The PDK used here is ASAP7 with modified .lib files: the timing, capacitance and power values were changed, while the .lef, .gds and wire RC files are unchanged. All results below are for the modified .lib, and differ from what the original PDK gives.

$ cat src/rtl/direction_pkg.sv
// Shared types for the direction arbiter: direction encoding, FSM states,
// grant sources, and the counter width helper.
package direction_pkg;

    typedef enum logic [1:0] {
        FWD   = 2'b00,
        REV   = 2'b01,
        LEFT  = 2'b10,
        RIGHT = 2'b11
    } direc_t;

    typedef enum logic [1:0] {
        IDLE   = 2'b00,
        HOLD   = 2'b01,
        ACTIVE = 2'b10
    } arb_state_t;

    typedef enum logic {
        SRC_MAN  = 1'b0,
        SRC_AUTO = 1'b1
    } src_t;

    // Bits needed to hold the larger of the two cycle counts.
    function automatic int cnt_width(input int hold_cycles, input int timeout_cycles);
        int max_cycles;
        max_cycles = (hold_cycles > timeout_cycles) ? hold_cycles : timeout_cycles;
        return $clog2(max_cycles + 1);
    endfunction

endpackage

$ cat src/rtl/direction_timer.sv
// Loadable down counter with a zero flag. Saturates at zero; a load always
// wins over a decrement in the same cycle.
module direction_timer #(
    parameter int W = 8
) (
    input  logic         clk,
    input  logic         rst_n,
    input  logic         load,
    input  logic [W-1:0] load_value,
    input  logic         dec,
    output logic         zero
);

    logic [W-1:0] count_q;
    logic [W-1:0] count_d;

    // Next count: load, else decrement unless already at zero.
    always_comb begin
        count_d = count_q;
        if (load) begin
            count_d = load_value;
        end else if (dec && (count_q != '0)) begin
            count_d = count_q - W'(1);
        end
    end

    // Counter register, cleared by reset.
    always_ff @(posedge clk or negedge rst_n) begin
        if (!rst_n) begin
            count_q <= '0;
        end else begin
            count_q <= count_d;
        end
    end

    assign zero = (count_q == '0);

endmodule

$ cat src/rtl/direction_arbiter.sv
// Round-robin arbiter between a manual and an autonomous direction requester.
// An accepted direction is held for HOLD_CYCLES, then stays active until a new
// request arrives or TIMEOUT_CYCLES idle cycles pass. estop forces IDLE.
//
// Handshake: a request transfers on a rising clk edge where valid and ready
// are both high. ready is combinational, asserted only in IDLE/ACTIVE with
// estop low and reset released, and to at most one requester. A requester
// may drop valid without a transfer and keeps direc stable while valid.
module direction_arbiter
    import direction_pkg::*;
#(
    parameter int HOLD_CYCLES    = 25_000_000,
    parameter int TIMEOUT_CYCLES = 100_000_000
) (
    input  logic       clk,
    input  logic       rst_n,
    input  logic       estop,
    input  logic       man_valid,
    input  logic [1:0] man_direc,
    output logic       man_ready,
    input  logic       auto_valid,
    input  logic [1:0] auto_direc,
    output logic       auto_ready,
    output logic [1:0] direc,
    output logic       enable,
    output logic       grant_src,
    output logic [1:0] dbg_state
);

    localparam int CNT_W = cnt_width(HOLD_CYCLES, TIMEOUT_CYCLES);
    localparam logic [CNT_W-1:0] HOLD_LOAD    = CNT_W'(HOLD_CYCLES - 1);
    localparam logic [CNT_W-1:0] TIMEOUT_LOAD = CNT_W'(TIMEOUT_CYCLES - 1);

    arb_state_t state_q, state_d;
    direc_t     direc_q, direc_d;
    logic       enable_q, enable_d;
    src_t       grant_src_q, grant_src_d;
    src_t       last_grant_q, last_grant_d;

    logic             can_accept;
    logic             pick_auto;
    logic             xfer;
    logic             tmr_load;
    logic [CNT_W-1:0] tmr_value;
    logic             tmr_dec;
    logic             tmr_zero;

    direction_timer #(.W(CNT_W)) u_timer (
        .clk        (clk),
        .rst_n      (rst_n),
        .load       (tmr_load),
        .load_value (tmr_value),
        .dec        (tmr_dec),
        .zero       (tmr_zero)
    );

    // Ready generation: single valid wins, on a tie the source not granted last.
    always_comb begin
        can_accept = rst_n && !estop && ((state_q == IDLE) || (state_q == ACTIVE));
        if (man_valid && auto_valid) begin
            pick_auto = (last_grant_q == SRC_MAN);
        end else begin
            pick_auto = auto_valid;
        end
        man_ready  = can_accept && man_valid && !pick_auto;
        auto_ready = can_accept && auto_valid && pick_auto;
        xfer       = man_ready || auto_ready;
    end

    // Next-state logic; estop beats a transfer, a transfer beats the timers.
    always_comb begin
        state_d      = state_q;
        direc_d      = direc_q;
        enable_d     = enable_q;
        grant_src_d  = grant_src_q;
        last_grant_d = last_grant_q;
        tmr_load     = 1'b0;
        tmr_value    = '0;
        tmr_dec      = 1'b0;

        if (estop) begin
            state_d   = IDLE;
            enable_d  = 1'b0;
            tmr_load  = 1'b1;
            tmr_value = '0;
        end else if (xfer) begin
            state_d      = HOLD;
            enable_d     = 1'b1;
            direc_d      = auto_ready ? direc_t'(auto_direc) : direc_t'(man_direc);
            grant_src_d  = auto_ready ? SRC_AUTO : SRC_MAN;
            last_grant_d = auto_ready ? SRC_AUTO : SRC_MAN;
            tmr_load     = 1'b1;
            tmr_value    = HOLD_LOAD;
        end else begin
            case (state_q)
                HOLD: begin
                    if (tmr_zero) begin
                        state_d   = ACTIVE;
                        tmr_load  = 1'b1;
                        tmr_value = TIMEOUT_LOAD;
                    end else begin
                        tmr_dec = 1'b1;
                    end
                end
                ACTIVE: begin
                    if (tmr_zero) begin
                        state_d  = IDLE;
                        enable_d = 1'b0;
                    end else begin
                        tmr_dec = 1'b1;
                    end
                end
                default: begin
                end
            endcase
        end
    end

    // State and registered outputs; manual wins the first tie after reset.
    always_ff @(posedge clk or negedge rst_n) begin
        if (!rst_n) begin
            state_q      <= IDLE;
            direc_q      <= FWD;
            enable_q     <= 1'b0;
            grant_src_q  <= SRC_MAN;
            last_grant_q <= SRC_AUTO;
        end else begin
            state_q      <= state_d;
            direc_q      <= direc_d;
            enable_q     <= enable_d;
            grant_src_q  <= grant_src_d;
            last_grant_q <= last_grant_d;
        end
    end

    assign direc     = direc_q;
    assign enable    = enable_q;
    assign grant_src = grant_src_q;
    assign dbg_state = state_q;

endmodule

$ cat config.mk
export PLATFORM = asap7
export DESIGN_NAME = direction_arbiter
export DESIGN_NICKNAME = d
export VERILOG_FILES = /design/src/rtl/direction_pkg.sv /design/src/rtl/direction_timer.sv /design/src/rtl/direction_arbiter.sv
export SDC_FILE = /design/constraint.sdc
export NUM_CORES = 1
export LEC_CHECK = 0
export CAP_MARGIN = 20
export CORE_UTILIZATION = 60
export CORNER = TC
export CTS_BUF_LIST = BUFx4_ASAP7_75t_R
export DETAILED_ROUTE_END_ITERATION = 7
export DONT_BUFFER_PORTS = 1
export GPL_ROUTABILITY_DRIVEN = 1
export GPL_TIMING_DRIVEN = 0
export PLACE_DENSITY = 0.78
export SYNTH_ARGS = -nofsm -noshare
export SYNTH_HDL_FRONTEND = slang
export SYNTH_HIERARCHICAL = 1
export SYNTH_MINIMUM_KEEP_SIZE = 0
export SYNTH_SLANG_ARGS = --single-unit
export TC_NLDM_LIB_FILES = /design/modified/asap7sc7p5t_AO_RVT_TT_nldm_211120.lib /design/modified/asap7sc7p5t_INVBUF_RVT_TT_nldm_220122.lib /design/modified/asap7sc7p5t_OA_RVT_TT_nldm_211120.lib /design/modified/asap7sc7p5t_SIMPLE_RVT_TT_nldm_211120.lib /design/modified/asap7sc7p5t_SEQ_RVT_TT_nldm_220123.lib
$ cat constraint.sdc
# times in ps, capacitances in fF
create_clock -name clk -period 1150 [get_ports clk]
set_input_delay 172.5 -clock clk [delete_from_list [all_inputs] [get_ports clk]]
set_output_delay 172.5 -clock clk [all_outputs]
set_load 2 [all_outputs]
$ cat asap7_excerpts/config.mk
# Excerpt of asap7/config.mk
# The design's config.mk overrides what is set with ?=.
export DONT_USE_CELLS          = *x1p*_ASAP7* *xp*_ASAP7*
export DONT_USE_CELLS          += SDF* ICG*
export IO_PLACER_H             ?= M4
export IO_PLACER_V             ?= M5
export MIN_ROUTING_LAYER       ?= M2
export MIN_CLK_ROUTING_LAYER   ?= M4
export MAX_ROUTING_LAYER       ?= M7
$ cat asap7_excerpts/tech.lef
# Excerpt of asap7/lef/asap7_tech_1x_201209.lef
LAYER M1
  TYPE ROUTING ;
  DIRECTION VERTICAL ;
  PITCH 0.036 ;
  WIDTH 0.018 ;
END M1
LAYER M2
  TYPE ROUTING ;
  DIRECTION HORIZONTAL ;
  WIDTH 0.018 ;
  PITCH 0.045 0.036 ;
END M2
LAYER M3
  TYPE ROUTING ;
  DIRECTION VERTICAL ;
  PITCH 0.036 ;
  WIDTH 0.018 ;
END M3
LAYER M4
  TYPE ROUTING ;
  DIRECTION HORIZONTAL ;
  PITCH 0.048 ;
  WIDTH 0.024 ;
END M4
LAYER M5
  TYPE ROUTING ;
  DIRECTION VERTICAL ;
  PITCH 0.048 ;
  WIDTH 0.024 ;
END M5
LAYER M6
  TYPE ROUTING ;
  DIRECTION HORIZONTAL ;
  PITCH 0.064 ;
  WIDTH 0.032 ;
END M6
LAYER M7
  TYPE ROUTING ;
  DIRECTION VERTICAL ;
  PITCH 0.064 ;
  WIDTH 0.032 ;
  TYPE ROUTING ;
  DIRECTION VERTICAL ;
END M7
# Excerpt of asap7/lef/asap7sc7p5t_28_R_1x_220121a.lef
SITE asap7sc7p5t
  CLASS CORE ;
  SIZE 0.054 BY 0.270 ;
END asap7sc7p5t
$ cat asap7_excerpts/setRC.tcl
# Excerpt of asap7/setRC.tcl
# Resistance in kohm and capacitance in fF, per um of wire. Final timing uses extracted values instead.
set_layer_rc -layer M2 -resistance 4.62311E-02 -capacitance 1.84542E-01
set_layer_rc -layer M3 -resistance 3.63251E-02 -capacitance 1.53955E-01
set_layer_rc -layer M4 -resistance 2.03083E-02 -capacitance 1.89434E-01
set_layer_rc -layer M5 -resistance 1.93005E-02 -capacitance 1.71593E-01
set_layer_rc -layer M6 -resistance 1.18619E-02 -capacitance 1.76146E-01
set_layer_rc -layer M7 -resistance 1.25311E-02 -capacitance 1.47030E-01
set_wire_rc -signal -resistance 3.23151E-02 -capacitance 1.73323E-01
set_wire_rc -clock -resistance 5.13971E-02 -capacitance 1.44549E-01
$ cat asap7_excerpts/modified/cells.lib
/* Modified .lib (not the original ASAP7 values) */
/* Excerpt of the modified library that the flow read. It holds, for a selection of cell families,
   the type with the most total area after synthesis of run 1. It also covers part of the worst
   setup path after layout of run 1. Delay tables are given for some arcs of that path, cut to the
   rows and columns near its slews and loads. Where several tables fit an arc's edges, the slowest
   sets its delay; tables that set no delay on this path are left out. Further tables are examples,
   with their first few index points only. Units and nominal conditions, the same in each file, are
   given once. Everything else is left out. */
/* /design/modified/asap7sc7p5t_AO_RVT_TT_nldm_211120.lib (modified) */
library (asap7sc7p5t_AO_RVT_TT_nldm_211120) {
  delay_model : table_lookup;
  capacitive_load_unit (1,ff);
  leakage_power_unit : "1pW";
  time_unit : "1ps";
  voltage_unit : "1V";
  input_threshold_pct_fall : 50;
  input_threshold_pct_rise : 50;
  nom_voltage : 0.7;
  output_threshold_pct_fall : 50;
  output_threshold_pct_rise : 50;
  slew_lower_threshold_pct_fall : 10;
  slew_lower_threshold_pct_rise : 10;
  slew_upper_threshold_pct_fall : 90;
  slew_upper_threshold_pct_rise : 90;
  lu_table_template (delay_template_7x7_x1) {
    variable_1 : input_net_transition;
    variable_2 : total_output_net_capacitance;
  }
  power_lut_template (power_template_7x7_x1) {
    variable_1 : input_transition_time;
    variable_2 : total_output_net_capacitance;
  }
  cell (AO21x1_ASAP7_75t_R) {
    area : 0.08748;
    leakage_power () {
      value : 72.7998;
    }
    pin (Y) {
      direction : output;
      function : "(A1 * A2) + (B)";
      internal_power () {
        related_pin : "B";
        when : "(!A1 * !A2)";
        rise_power (power_template_7x7_x1) {
          index_1 ("5, 10, 20");
          index_2 ("0.72, 1.44, 2.88");
          values ( \
            "0.0747933, 0.0777932, 0.0802493", \
            "0.0717149, 0.0745454, 0.0770917", \
            "0.0686986, 0.0710842, 0.0742975" \
          );
        }
      }
    }
    pin (A1) {
      direction : input;
      capacitance : 0.467061;
      rise_capacitance : 0.467061;
      fall_capacitance : 0.459882;
    }
    pin (A2) {
      direction : input;
      capacitance : 0.478817;
      rise_capacitance : 0.478817;
      fall_capacitance : 0.478472;
    }
    pin (B) {
      direction : input;
      capacitance : 0.479419;
      rise_capacitance : 0.474188;
      fall_capacitance : 0.479419;
    }
  }
  cell (AO31x2_ASAP7_75t_R) {
    area : 0.23328;
    pin (Y) {
      direction : output;
      function : "(A1 * A2 * A3) + (B)";
      timing () {
        related_pin : "B";
        timing_sense : positive_unate;
        timing_type : combinational;
        when : "(A1 * A2 * !A3)";
        cell_rise (delay_template_7x7_x1) {
          index_1 ("20, 40, 80");
          index_2 ("1.44, 2.88");
          values ( \
            "36.0647, 41.2254", \
            "44.2167, 49.4555", \
            "56.3544, 61.9747" \
          );
        }
      }
    }
    pin (A1) {
      direction : input;
      capacitance : 0.93035;
      rise_capacitance : 0.920203;
      fall_capacitance : 0.93035;
    }
    pin (A2) {
      direction : input;
      capacitance : 0.86599;
      rise_capacitance : 0.86599;
      fall_capacitance : 0.864352;
    }
    pin (A3) {
      direction : input;
      capacitance : 0.857346;
      rise_capacitance : 0.857346;
      fall_capacitance : 0.85496;
    }
    pin (B) {
      direction : input;
      capacitance : 0.765891;
      rise_capacitance : 0.765891;
      fall_capacitance : 0.764859;
    }
  }
}
/* /design/modified/asap7sc7p5t_INVBUF_RVT_TT_nldm_220122.lib (modified) */
library (asap7sc7p5t_INVBUF_RVT_TT_nldm_211120) {
  lu_table_template (delay_template_7x7_x1) {
    variable_1 : input_net_transition;
    variable_2 : total_output_net_capacitance;
  }
  cell (BUFx2_ASAP7_75t_R) {
    area : 0.0729;
    leakage_power () {
      value : 77.7628;
    }
    pin (Y) {
      direction : output;
      function : "A";
    }
    pin (A) {
      direction : input;
      capacitance : 0.486194;
      rise_capacitance : 0.486194;
      fall_capacitance : 0.486149;
    }
  }
  cell (BUFx6f_ASAP7_75t_R) {
    area : 0.1458;
    pin (Y) {
      direction : output;
      function : "A";
      timing () {
        related_pin : "A";
        timing_sense : positive_unate;
        timing_type : combinational;
        cell_rise (delay_template_7x7_x1) {
          index_1 ("20, 40");
          index_2 ("2.88, 5.76, 11.52, 23.04");
          values ( \
            "26.0377, 29.2145, 34.8125, 45.2926", \
            "32.6176, 35.8917, 41.5512, 52.0838" \
          );
        }
      }
    }
    pin (A) {
      direction : input;
      capacitance : 1.09461;
      rise_capacitance : 1.09354;
      fall_capacitance : 1.09461;
    }
  }
  cell (INVx1_ASAP7_75t_R) {
    area : 0.04374;
    leakage_power () {
      value : 42.9734;
    }
    pin (Y) {
      direction : output;
      function : "!A";
      timing () {
        related_pin : "A";
        timing_sense : negative_unate;
        timing_type : combinational;
        cell_rise (delay_template_7x7_x1) {
          index_1 ("20, 40");
          index_2 ("1.44, 2.88, 5.76, 11.52");
          values ( \
            "17.2535, 23.916, 36.677, 62.1972", \
            "23.3894, 31.9068, 45.1569, 70.6397" \
          );
        }
      }
    }
    pin (A) {
      direction : input;
      capacitance : 0.582732;
      rise_capacitance : 0.582732;
      fall_capacitance : 0.582468;
    }
  }
}
/* /design/modified/asap7sc7p5t_OA_RVT_TT_nldm_211120.lib (modified) */
library (asap7sc7p5t_OA_RVT_TT_nldm_211120) {
  lu_table_template (delay_template_7x7_x1) {
    variable_1 : input_net_transition;
    variable_2 : total_output_net_capacitance;
  }
  cell (OA211x2_ASAP7_75t_R) {
    area : 0.11664;
    leakage_power () {
      value : 74.4696;
    }
    pin (Y) {
      direction : output;
      function : "(A1 * B * C) + (A2 * B * C)";
      timing () {
        related_pin : "A1";
        timing_sense : positive_unate;
        timing_type : combinational;
        cell_rise (delay_template_7x7_x1) {
          index_1 ("5, 10");
          index_2 ("1.44, 2.88");
          values ( \
            "29.4356, 34.1201", \
            "31.0122, 35.7026" \
          );
        }
      }
    }
    pin (A1) {
      direction : input;
      capacitance : 0.468568;
      rise_capacitance : 0.463798;
      fall_capacitance : 0.468568;
    }
    pin (A2) {
      direction : input;
      capacitance : 0.496232;
      rise_capacitance : 0.495985;
      fall_capacitance : 0.496232;
    }
    pin (B) {
      direction : input;
      capacitance : 0.37806;
      rise_capacitance : 0.37806;
      fall_capacitance : 0.372047;
    }
    pin (C) {
      direction : input;
      capacitance : 0.388276;
      rise_capacitance : 0.388276;
      fall_capacitance : 0.380022;
    }
  }
}
/* /design/modified/asap7sc7p5t_SIMPLE_RVT_TT_nldm_211120.lib (modified) */
library (asap7sc7p5t_SIMPLE_RVT_TT_nldm_211120) {
  lu_table_template (delay_template_7x7_x1) {
    variable_1 : input_net_transition;
    variable_2 : total_output_net_capacitance;
  }
  power_lut_template (power_template_7x7_x1) {
    variable_1 : input_transition_time;
    variable_2 : total_output_net_capacitance;
  }
  cell (AND2x2_ASAP7_75t_R) {
    area : 0.08748;
    leakage_power () {
      value : 98.8588;
    }
    pin (Y) {
      direction : output;
      function : "(A * B)";
      timing () {
        related_pin : "B";
        timing_sense : positive_unate;
        timing_type : combinational;
        cell_rise (delay_template_7x7_x1) {
          index_1 ("80, 160");
          index_2 ("1.44, 2.88");
          values ( \
            "68.2581, 75.2999", \
            "85.0928, 92.522" \
          );
        }
      }
      internal_power () {
        related_pin : "B";
        rise_power (power_template_7x7_x1) {
          index_1 ("5, 10");
          index_2 ("1.44, 2.88, 5.76");
          values ( \
            "0.168093, 0.175703, 0.183495", \
            "0.164846, 0.172373, 0.180344" \
          );
        }
      }
    }
    pin (A) {
      direction : input;
      capacitance : 0.492993;
      rise_capacitance : 0.492993;
      fall_capacitance : 0.479505;
    }
    pin (B) {
      direction : input;
      capacitance : 0.536848;
      rise_capacitance : 0.536546;
      fall_capacitance : 0.536848;
    }
  }
  cell (NAND2x1_ASAP7_75t_R) {
    area : 0.08748;
    leakage_power () {
      value : 79.3749;
    }
    pin (Y) {
      direction : output;
      function : "(!A) + (!B)";
      timing () {
        related_pin : "A";
        timing_sense : negative_unate;
        timing_type : combinational;
        cell_fall (delay_template_7x7_x1) {
          index_1 ("20, 40");
          index_2 ("0.72, 1.44, 2.88");
          values ( \
            "14.4659, 17.8716, 23.9193", \
            "17.9825, 22.1804, 29.2497" \
          );
        }
      }
    }
    pin (A) {
      direction : input;
      capacitance : 0.970379;
      rise_capacitance : 0.970379;
      fall_capacitance : 0.934892;
    }
    pin (B) {
      direction : input;
      capacitance : 0.970524;
      rise_capacitance : 0.969066;
      fall_capacitance : 0.970524;
    }
  }
  cell (NOR2x1_ASAP7_75t_R) {
    area : 0.08748;
    leakage_power () {
      value : 60.7265;
    }
    pin (Y) {
      direction : output;
      function : "(!A * !B)";
      timing () {
        related_pin : "A";
        timing_sense : negative_unate;
        timing_type : combinational;
        cell_rise (delay_template_7x7_x1) {
          index_1 ("5, 10, 20");
          index_2 ("0.72, 1.44, 2.88");
          values ( \
            "16.2383, 21.1471, 30.8174", \
            "18.869, 23.8165, 33.5372", \
            "23.0458, 28.5512, 38.324" \
          );
        }
      }
    }
    pin (A) {
      direction : input;
      capacitance : 0.931265;
      rise_capacitance : 0.896281;
      fall_capacitance : 0.931265;
    }
    pin (B) {
      direction : input;
      capacitance : 0.945977;
      rise_capacitance : 0.945977;
      fall_capacitance : 0.94368;
    }
  }
  cell (OR2x2_ASAP7_75t_R) {
    area : 0.08748;
    pin (Y) {
      direction : output;
      function : "(A) + (B)";
      timing () {
        related_pin : "B";
        timing_sense : positive_unate;
        timing_type : combinational;
        cell_rise (delay_template_7x7_x1) {
          index_1 ("80, 160");
          index_2 ("5.76, 11.52, 23.04");
          values ( \
            "67.9172, 85.1096, 118.97", \
            "83.8377, 101.061, 134.99" \
          );
        }
      }
    }
    pin (A) {
      direction : input;
      capacitance : 0.516851;
      rise_capacitance : 0.505367;
      fall_capacitance : 0.516851;
    }
    pin (B) {
      direction : input;
      capacitance : 0.531179;
      rise_capacitance : 0.531179;
      fall_capacitance : 0.52995;
    }
  }
  cell (OR3x1_ASAP7_75t_R) {
    area : 0.08748;
    leakage_power () {
      value : 70.1384;
    }
    pin (Y) {
      direction : output;
      function : "(A) + (B) + (C)";
    }
    pin (A) {
      direction : input;
      capacitance : 0.603339;
      rise_capacitance : 0.603339;
      fall_capacitance : 0.6012;
    }
    pin (B) {
      direction : input;
      capacitance : 0.564123;
      rise_capacitance : 0.552578;
      fall_capacitance : 0.564123;
    }
    pin (C) {
      direction : input;
      capacitance : 0.564415;
      rise_capacitance : 0.551792;
      fall_capacitance : 0.564415;
    }
  }
  cell (TIEHIx1_ASAP7_75t_R) {
    area : 0.04374;
    leakage_power () {
      value : 0.648856;
    }
    pin (H) {
      direction : output;
      function : "1";
    }
  }
  cell (XNOR2x2_ASAP7_75t_R) {
    area : 0.16038;
    leakage_power () {
      value : 111.172;
    }
    pin (Y) {
      direction : output;
      function : "(A * B) + (!A * !B)";
      timing () {
        related_pin : "A";
        timing_sense : positive_unate;
        timing_type : combinational;
        when : "B";
        cell_rise (delay_template_7x7_x1) {
          index_1 ("5, 10, 20");
          index_2 ("1.44, 2.88, 5.76");
          values ( \
            "23.6847, 27.6819, 34.5462", \
            "24.9335, 28.9302, 35.7959", \
            "27.3651, 31.3484, 38.1886" \
          );
        }
      }
    }
    pin (A) {
      direction : input;
      capacitance : 0.943475;
      rise_capacitance : 0.939341;
      fall_capacitance : 0.943475;
    }
    pin (B) {
      direction : input;
      capacitance : 0.912138;
      rise_capacitance : 0.912138;
      fall_capacitance : 0.810697;
    }
  }
}
/* /design/modified/asap7sc7p5t_SEQ_RVT_TT_nldm_220123.lib (modified) */
library (asap7sc7p5t_SEQ_RVT_TT_nldm_220123) {
  lu_table_template (delay_template_7x7) {
    variable_1 : input_net_transition;
    variable_2 : total_output_net_capacitance;
  }
  power_lut_template (passive_power_template_7x1) {
    variable_1 : input_transition_time;
  }
  cell (DFFASRHQNx1_ASAP7_75t_R) {
    area : 0.37908;
    leakage_power () {
      value : 239.501;
    }
    pin (QN) {
      direction : output;
      function : "IQN";
      timing () {
        related_pin : "CLK";
        timing_sense : non_unate;
        timing_type : rising_edge;
        cell_rise (delay_template_7x7) {
          index_1 ("10, 20, 40");
          index_2 ("1.44, 2.88, 5.76");
          values ( \
            "87.8754, 100.763, 122.066", \
            "92.9681, 105.842, 127.137", \
            "101.369, 114.259, 135.56" \
          );
        }
      }
    }
    pin (CLK) {
      direction : input;
      capacitance : 0.50456;
      rise_capacitance : 0.50456;
      fall_capacitance : 0.502595;
      internal_power () {
        when : "(!D * !RESETN * !SETN * !QN)";
        rise_power (passive_power_template_7x1) {
          index_1 ("5, 10");
          values ( \
            "0.280365, 0.277313" \
          );
        }
      }
    }
    pin (D) {
      direction : input;
      capacitance : 0.61223;
      rise_capacitance : 0.61223;
      fall_capacitance : 0.609043;
    }
    pin (RESETN) {
      direction : input;
      capacitance : 0.806371;
      rise_capacitance : 0.806371;
      fall_capacitance : 0.803683;
    }
    pin (SETN) {
      direction : input;
      capacitance : 1.1766;
      rise_capacitance : 1.17419;
      fall_capacitance : 1.1766;
    }
    ff (IQN,IQNN) {
      clear : "!SETN";
      clocked_on : "CLK";
      next_state : "!D";
      preset : "!RESETN";
    }
  }
}
# results with the modified .lib
# The excerpt's cells in the synthesized netlist of run 1
# cell n total_area_um2
set synth_cell_usage {}
lappend synth_cell_usage {DFFASRHQNx1 34 12.889}
lappend synth_cell_usage {AND2x2 25 2.187}
lappend synth_cell_usage {AO21x1 24 2.100}
lappend synth_cell_usage {XNOR2x2 13 2.085}
lappend synth_cell_usage {INVx1 35 1.531}
lappend synth_cell_usage {AO31x2 6 1.400}
lappend synth_cell_usage {OA211x2 11 1.283}
lappend synth_cell_usage {NAND2x1 13 1.137}
lappend synth_cell_usage {BUFx2 13 0.948}
lappend synth_cell_usage {OR3x1 9 0.787}
lappend synth_cell_usage {BUFx6f 5 0.729}
lappend synth_cell_usage {NOR2x1 5 0.437}
lappend synth_cell_usage {OR2x2 4 0.350}
lappend synth_cell_usage {TIEHIx1 2 0.087}
lappend synth_cell_usage {{other types (22)} 80 9.317}
lappend synth_cell_usage {{all cells} 279 37.266}

# Worst setup path after layout of run 1, arc by arc
# With extracted wires. A load is pins plus wire; the timer also models wire resistance, so a delay can differ from the table's value at that load.
dict set report layout_launch {
  kind {flip-flop to flip-flop}
  launch_clock_arrival_ps 74.1
}
# cell arc edge_in_out input_wire_delay_ps input_slew_ps fanout output_load_fF arc_delay_ps
set layout_arcs {}
lappend layout_arcs {DFFASRHQNx1 {CLK -> QN} {rise -> rise} 0.0 29.3 5 4.25 119.6}
lappend layout_arcs {AND4x1 {A -> Y} {rise -> rise} 0.4 79.4 1 1.33 87.3}
lappend layout_arcs {BUFx6f {A -> Y} {rise -> rise} 0.2 39.9 9 7.26 36.5}
lappend layout_arcs {AND4x1 {A -> Y} {rise -> rise} 2.3 23.1 1 1.11 63.1}
lappend layout_arcs {BUFx6f {A -> Y} {rise -> rise} 0.0 34.8 10 10.34 37.9}
lappend layout_arcs {NAND2x1 {A -> Y} {rise -> fall} 1.1 28.1 3 1.72 20.8}
lappend layout_arcs {INVx1 {A -> Y} {fall -> rise} 0.1 38.5 6 4.80 39.9}
lappend layout_arcs {AND3x1 {B -> Y} {rise -> rise} 0.6 56.7 6 4.63 95.5}
lappend layout_arcs {OR2x2 {B -> Y} {rise -> rise} 0.4 92.1 14 10.79 83.7}
lappend layout_arcs {AND2x2 {B -> Y} {rise -> rise} 2.3 82.1 1 0.85 65.8}
lappend layout_arcs {AO31x2 {B -> Y} {rise -> rise} 0.1 21.7 1 0.92 34.9}
dict set report layout_capture {
  arrival_ps 766.7
  required_time_ps 1200.6
  slack_ps 433.8
}

# results with the modified .lib
==> flow_summary_export.csv, run 1 <==
group,metric,value,unit
run_status,status,"completed",
floorplanning,io_pins,17,
place,io_buffers,0,
timing,rsz0062_at_grt,"no",
clocking,cts_buffers,5,
logic_synthesis,yosysTopAreaCellShare,34.59,%
floorplanning,die_y,9.881,um
timing,min_period_over_period,62.28,%
logic_synthesis,syn_avg_cell_area,0.1336,um2
timing,period_needed,716.2,ps
timing,hold_viol,0,
clocking,htreeDepth,2,
pwr,powerDensity,2037,nW/um2
critical_path,timing.rr.start,"u_timer/count_q[0]",
grt,overflow,0,
clocking,clock-sinks,34,
drt,totalWireLength,686,um
place,dpl.hpwl,482.7,um
drt,drcViolationCount,0,
logic_synthesis,synth_ff_type,"DFFASRHQNx1",
final_layout,area_growth,10.45,%
floorplanning,coreArea,59.19,um2
final_layout,postLayoutCellArea,41.16,um2
final_layout,num_antenna_cells,0,
drt,drt_first_pass_iters,4,
pwr,p_leak,19.49,nW
logic_synthesis,synthArstFlopShare,100.0,%
clocking,cts_root_buf,"BUFx4",
logic_synthesis,yosysMostFrequentCell,"INVx1",
timing,drv_slew,0,
timing,slew_headroom,68.42,%
drt,final_antenna_net_count,0,
clocking,cts_setup_buffers,0,
logic_synthesis,syn_inst,279,
clocking,cts_tree,"built",
grt,grt_pass1_vias,2434,
critical_path,worstPathMaxFanout,14,
drt,viasPerCell,7.084,
critical_path,end_kind,"flip-flop",
timing,fin_setup_tns,0,ps
final_layout,drive_gt1_share,32.51,%
logic_synthesis,yosysWarningCount,33,
drt,drtIter0Drc,63,
clocking,clock_latency,75,ps
critical_path,reg2regPathDepth,10,
timing,finalSetupViolCount,0,
grt,grt_max_degree,38,
floorplanning,fp.dieArea,97.63,um2
timing,finClkSkew,3.925,ps
drt,vias,2685,
job,maxCapViolCount,0,
final_layout,n_fill_cell,309,
logic_synthesis,synth_common_cells,"INVx1, DFFASRHQNx1, AND2x2, AO21x1",
clocking,hold_buffers,0,
final_layout,layout.nets,331,
critical_path,reg2reg_slack,434,ps
logic_synthesis,synth.largest_area_cell,"DFFASRHQNx1",
logic_synthesis,synth_cell_types,36,
floorplanning,die_w,9.881,um
place,dp_slack,443.4,ps
floorplanning,initial_core_util,62.95,%
worst_hold_path,holdCritPathClass,"in2async",
place,placed_area,40.47,um2
critical_path,crit_arrival,767,ps
timing,max_freq,1396,MHz
logic_synthesis,seq_area_frac_synth,34.59,%
grt,track_usage,9.006,%
logic_synthesis,ys_top_cells_by_area,"DFFASRHQNx1, AND2x2, AO21x1",
logic_synthesis,ys_ff_latch,34,
clocking,clk_pin_slew,30,ps
logic_synthesis,syn_area,37.27,um2
clocking,cts_resized,0,
critical_path,criticalPathCategory,"reg2reg",
timing,worst_slack,433.8,ps
drt,wl_per_cell,1.810,um
grt,grt_first_pass_wirelength,1133,um
timing,tightest_slew,101.1,ps
critical_path,critPathRequiredTime,1201,ps
critical_path,r2r_end,"u_timer/count_q[22]",
clocking,clockBufferDepth,2,
pwr,peakVddDrop,458.5,uV
floorplanning,rows,28,
place,gp_congestion,0.5536,
critical_path,start_kind,"flip-flop",
[registers in the layout, indices dropped and copies added (netlist names)]
signal and count:
u_timer/count_q 27, dbg_state 2, direc 2, enable 1
grant_src 1, last_grant_q 1
[placed cells by master, fill, tap and decap left out, drive strengths merged]
master     synthesis  layout
OA21               2       2
AND4              17      17
NAND3              5       5
AOI21              3       3
NAND2             13      13
BUF               23      28
AO31               6       6
AOI211             2       2
OR5                2       2
NOR2               6       6
AO32               2       2
TIELO              1       5
OR4                5       5
OA22               1       1
XOR2               2       2
DFFASRHQN         34      34
AND2              25      25
AND3              18      18
OA31               3       3
OAI21              4       4
AO221              2       2
OR3                9       9
AND5               4       4
AO21              25      25
XNOR2             13      13
OR2                4       4
INV               35      38
TIEHI              2      34
OA211             11      11
[worst max path at each step]
| stage | from | endpoint | slack [ps] | cells past startpoint |
|---|---|---|---|---|
| floorplan | u_timer/count_q[0] | u_timer/count_q[17] | 503 | 13 |
| detailed placement | u_timer/count_q[0] | u_timer/count_q[22] | 443 | 10 |
| finish | u_timer/count_q[0] | u_timer/count_q[22] | 434 | 10 |
| global route | u_timer/count_q[0] | u_timer/count_q[22] | 414 | 10 |
| CTS | u_timer/count_q[0] | u_timer/count_q[22] | 437 | 10 |
| global placement | u_timer/count_q[0] | u_timer/count_q[18] | 439 | 10 |
[worst max-delay path: stages, from the launching register on]
cell and delay [ps]:
DFFASRHQNx1 120, AND4x1 87, BUFx6f 36, AND4x1 63
BUFx6f 38, NAND2x1 21, INVx1 40, AND3x1 96
OR2x2 84, AND2x2 66, AO31x2 35
[cell type report]
class                           count  area [um2]  area share, %
Buffer                             23       2.289          5.561
Clock buffer                        5      0.5103          1.240
Clock inverter                      3      0.1750         0.4251
Inverter                           35       1.531          3.719
Multi-Input combinational cell    184       20.43          49.63
Sequential cell                    34       12.89          31.31
Tap cell                           56       1.633          3.967
Tie cell                           39       1.706          4.145
[per-layer routing]
metal	track usage, %	wire length (um)	vias to the layer above
M1	-	-	1008
M2	20.46	243	1476
M3	18.58	341	178
M4	2.356	79	23
M5	2.283	21	0
M6	0	0	0
M7	0	0	-
[report_power, final]
| group | internal (mW) | switching [mW] | total [mW] |
|---|---|---|---|
| Sequential | 0.0320 | 0.00437 | 0.0364 |
| Clock | 0.00536 | 0.0128 | 0.0182 |
| Combinational | 0.0135 | 0.0158 | 0.0292 |
| Total | 0.0508 | 0.0330 | 0.0838 |
[logic make-up after synthesis]
group,Yosys count,share of synthesized area (%)
and+or+nand+nor,108,28.01
buffers and inverters,58,10.25
xor gates and xnor gates,15,6.455
AOI/OAI and AO/OA,61,20.34
DFF,34,34.59
other,3,0.3521
[per-stage QoR]
stage | cells | hold slack (ps) | power [mW] | util, %
6_report | 379 | 52.38 | 0.08383 | 69.53
5_1_grt | 379 | 47.85 | 0.08713 | 69.53
4_1_cts | 379 | 49.30 | 0.08378 | 69.53
3_5_place_dp | 371 | 86.20 | 0.06614 | 68.37
3_3_place_gp | 371 | 83.96 | 0.06588 | 68.37
2_1_floorplan | 315 | 81.07 | 0.06290 | -
Note: power is estimated with default switching activity, not from simulation.
==> run 2, diff against run 1 <==
Clock period 1150 ps to 745 ps, I/O delays scaled along.
# results with the modified .lib
==> run 2 against run 1 <==
Final cell count rose by 0.26%; hold slack lost 3.9 ps; power is 56% higher; utilization increased by 0.12 points; setup slack got worse by 400 ps; first-iteration DRC count increased by 27%; flip-flop and latch count stayed put; maximum frequency rose by 0.18%; sequential share of layout area decreased by 0.055 points; clock skew up 0.12 ps; clock-buffer cell count stayed put; critical endpoint unchanged.
==> flow_summary_export.csv, run 2 (synthesis gave the netlist of run 1 again) <==
group,metric,value,unit
run_status,status,"completed",
pwr,powerDensity,3168,nW/um2
final_layout,largest_reg_flops,27,
clocking,clock_latency,75,ps
timing,whs,48.44,ps
place,io_buffers,0,
final_layout,layout.nets,332,
place,dpl.hpwl,482.7,um
drt,viasPerCell,7.179,
floorplanning,coreArea,59.19,um2
place,dp.cells,371,
timing,min_period_over_period,95.96,%
timing,finalSetupViolCount,0,
grt,track_usage,9.108,%
drt,wirelength_m2,238,um
timing,worst_slack,30.08,ps
clocking,clockBufferDepth,2,
grt,overflow,0,
timing,drv_slew,0,
critical_path,start_kind,"flip-flop",
clocking,hold_buffers,1,
place,gp_congestion,0.5536,
timing,max_freq,1399,MHz
timing,fin_setup_tns,0,ps
final_layout,drive_gt1_share,32.72,%
place,dp_slack,38.37,ps
worst_hold_path,worstHoldStart,"man_direc[0]",
drt,vias,2728,
drt,m4_length,85,um
final_layout,top_register,"u_timer/count_q",
grt,grt_first_pass_wirelength,1140,um
critical_path,criticalPathCategory,"reg2reg",
pwr,peakVddDrop,707.8,uV
worst_hold_path,holdCritPathClass,"in2reg",
place,placed_area,40.47,um2
floorplanning,io_pins,17,
final_layout,n_fill_cell,307,
final_layout,fin_cells,380,
floorplanning,die_y,9.881,um
critical_path,timing.rr.start,"u_timer/count_q[0]",
drt,routed-wl-m3,349,um
drt,final_antenna_net_count,0,
final_layout,num_antenna_cells,0,
drt,drtIter0Drc,80,
floorplanning,rows,28,
critical_path,startpoint,"u_timer/count_q[0]",
clocking,cts_resized,0,
drt,drcViolationCount,0,
timing,period_needed,714.9,ps
pwr,p_total,130.6,uW
critical_path,end_kind,"flip-flop",
clocking,clock-sinks,34,
timing,slew_headroom,33.90,%
clocking,cts_root_buf,"BUFx4",
drt,totalWireLength,695,um
grt,grt_max_degree,35,
clocking,clk_pin_slew,30,ps
pwr,p_leak,19.53,nW
timing,rsz0062_at_grt,"no",
final_layout,area_growth,10.64,%
floorplanning,initial_core_util,62.95,%
drt,wl_per_cell,1.829,um
clocking,cts_setup_buffers,0,
critical_path,crit_arrival,766,ps
final_layout,post-route-util,69.66,%
floorplanning,fp.dieArea,97.63,um2
job,maxCapViolCount,0,
clocking,cts_tree,"built",
timing,hold_viol,0,
final_layout,postLayoutCellArea,41.23,um2
clocking,cts_buffers,5,
final_layout,final_common_cell,"INVx1",
drt,drt_first_pass_iters,4,
final_layout,mostFrequentLayoutCells,"INVx1, DFFASRHQNx1, TIEHIx1",
timing,finClkSkew,4.049,ps
critical_path,worstPathMaxFanout,14,
floorplanning,die_w,9.881,um
grt,grt_pass1_vias,2438,
clocking,htreeDepth,2,
critical_path,critPathRequiredTime,796,ps
timing,tightest_slew,211.5,ps
==> run 2: changes by cell type in the layout (fill, tap and decap cells not counted) <==
cell   previous run  this run
BUFx2            13        14
==> run 2: worst paths after layout <==
check                           cells after the start  slack (ps)             endpoint
worst max register to register                     10          30  u_timer/count_q[22]
worst min register to register                      1          85            grant_src
worst min-delay path                                3          48             direc[0]
min in group asynchronous                           1          59   u_timer/count_q[9]
worst max-delay path                               10          30  u_timer/count_q[22]
max in group asynchronous                           1         570         last_grant_q
==> run 2: report_power, final <==
part	total (mW)	switching, mW	internal, mW
Combinational	0.0464	0.0255	0.0208
Sequential	0.0562	0.00677	0.0494
Clock	0.0280	0.0198	0.00828
Total	0.131	0.0521	0.0785
==> run 2: area by class of cell <==
| cell class | count | area (um2) | area share, % |
|---|---|---|---|
| multi-input cells | 184 | 20.43 | 49.54 |
| plain buffers | 23 | 2.289 | 5.552 |
| well taps | 56 | 1.633 | 3.960 |
| flip-flops and latches | 34 | 12.89 | 31.26 |
| clock buffers | 5 | 0.5103 | 1.238 |
| inverters | 35 | 1.531 | 3.713 |
| repair buffers | 1 | 0.07290 | 0.1768 |
| tie cells | 39 | 1.706 | 4.137 |
| clock inverters | 3 | 0.1750 | 0.4243 |
==> run 2: critical path: stages, from the launching register on <==
cell	delay (ps)
DFFASRHQNx1	120
AND4x1	87
BUFx6f	37
AND4x1	63
BUFx6f	38
NAND2x1	21
INVx1	40
AND3x1	95
OR2x2	84
AND2x2	66
AO31x2	35
==> run 2: metal layers <==
layer / track usage [%] / part of all wire (%) / up-vias
M3: 18.48 / 50 / 188
M5: 2.541 / 3.0 / 0
M4: 2.480 / 12 / 20
M1: - / - / 1010
M6: 0 / 0 / 0
M2: 20.76 / 34 / 1510
M7: 0 / 0 / -
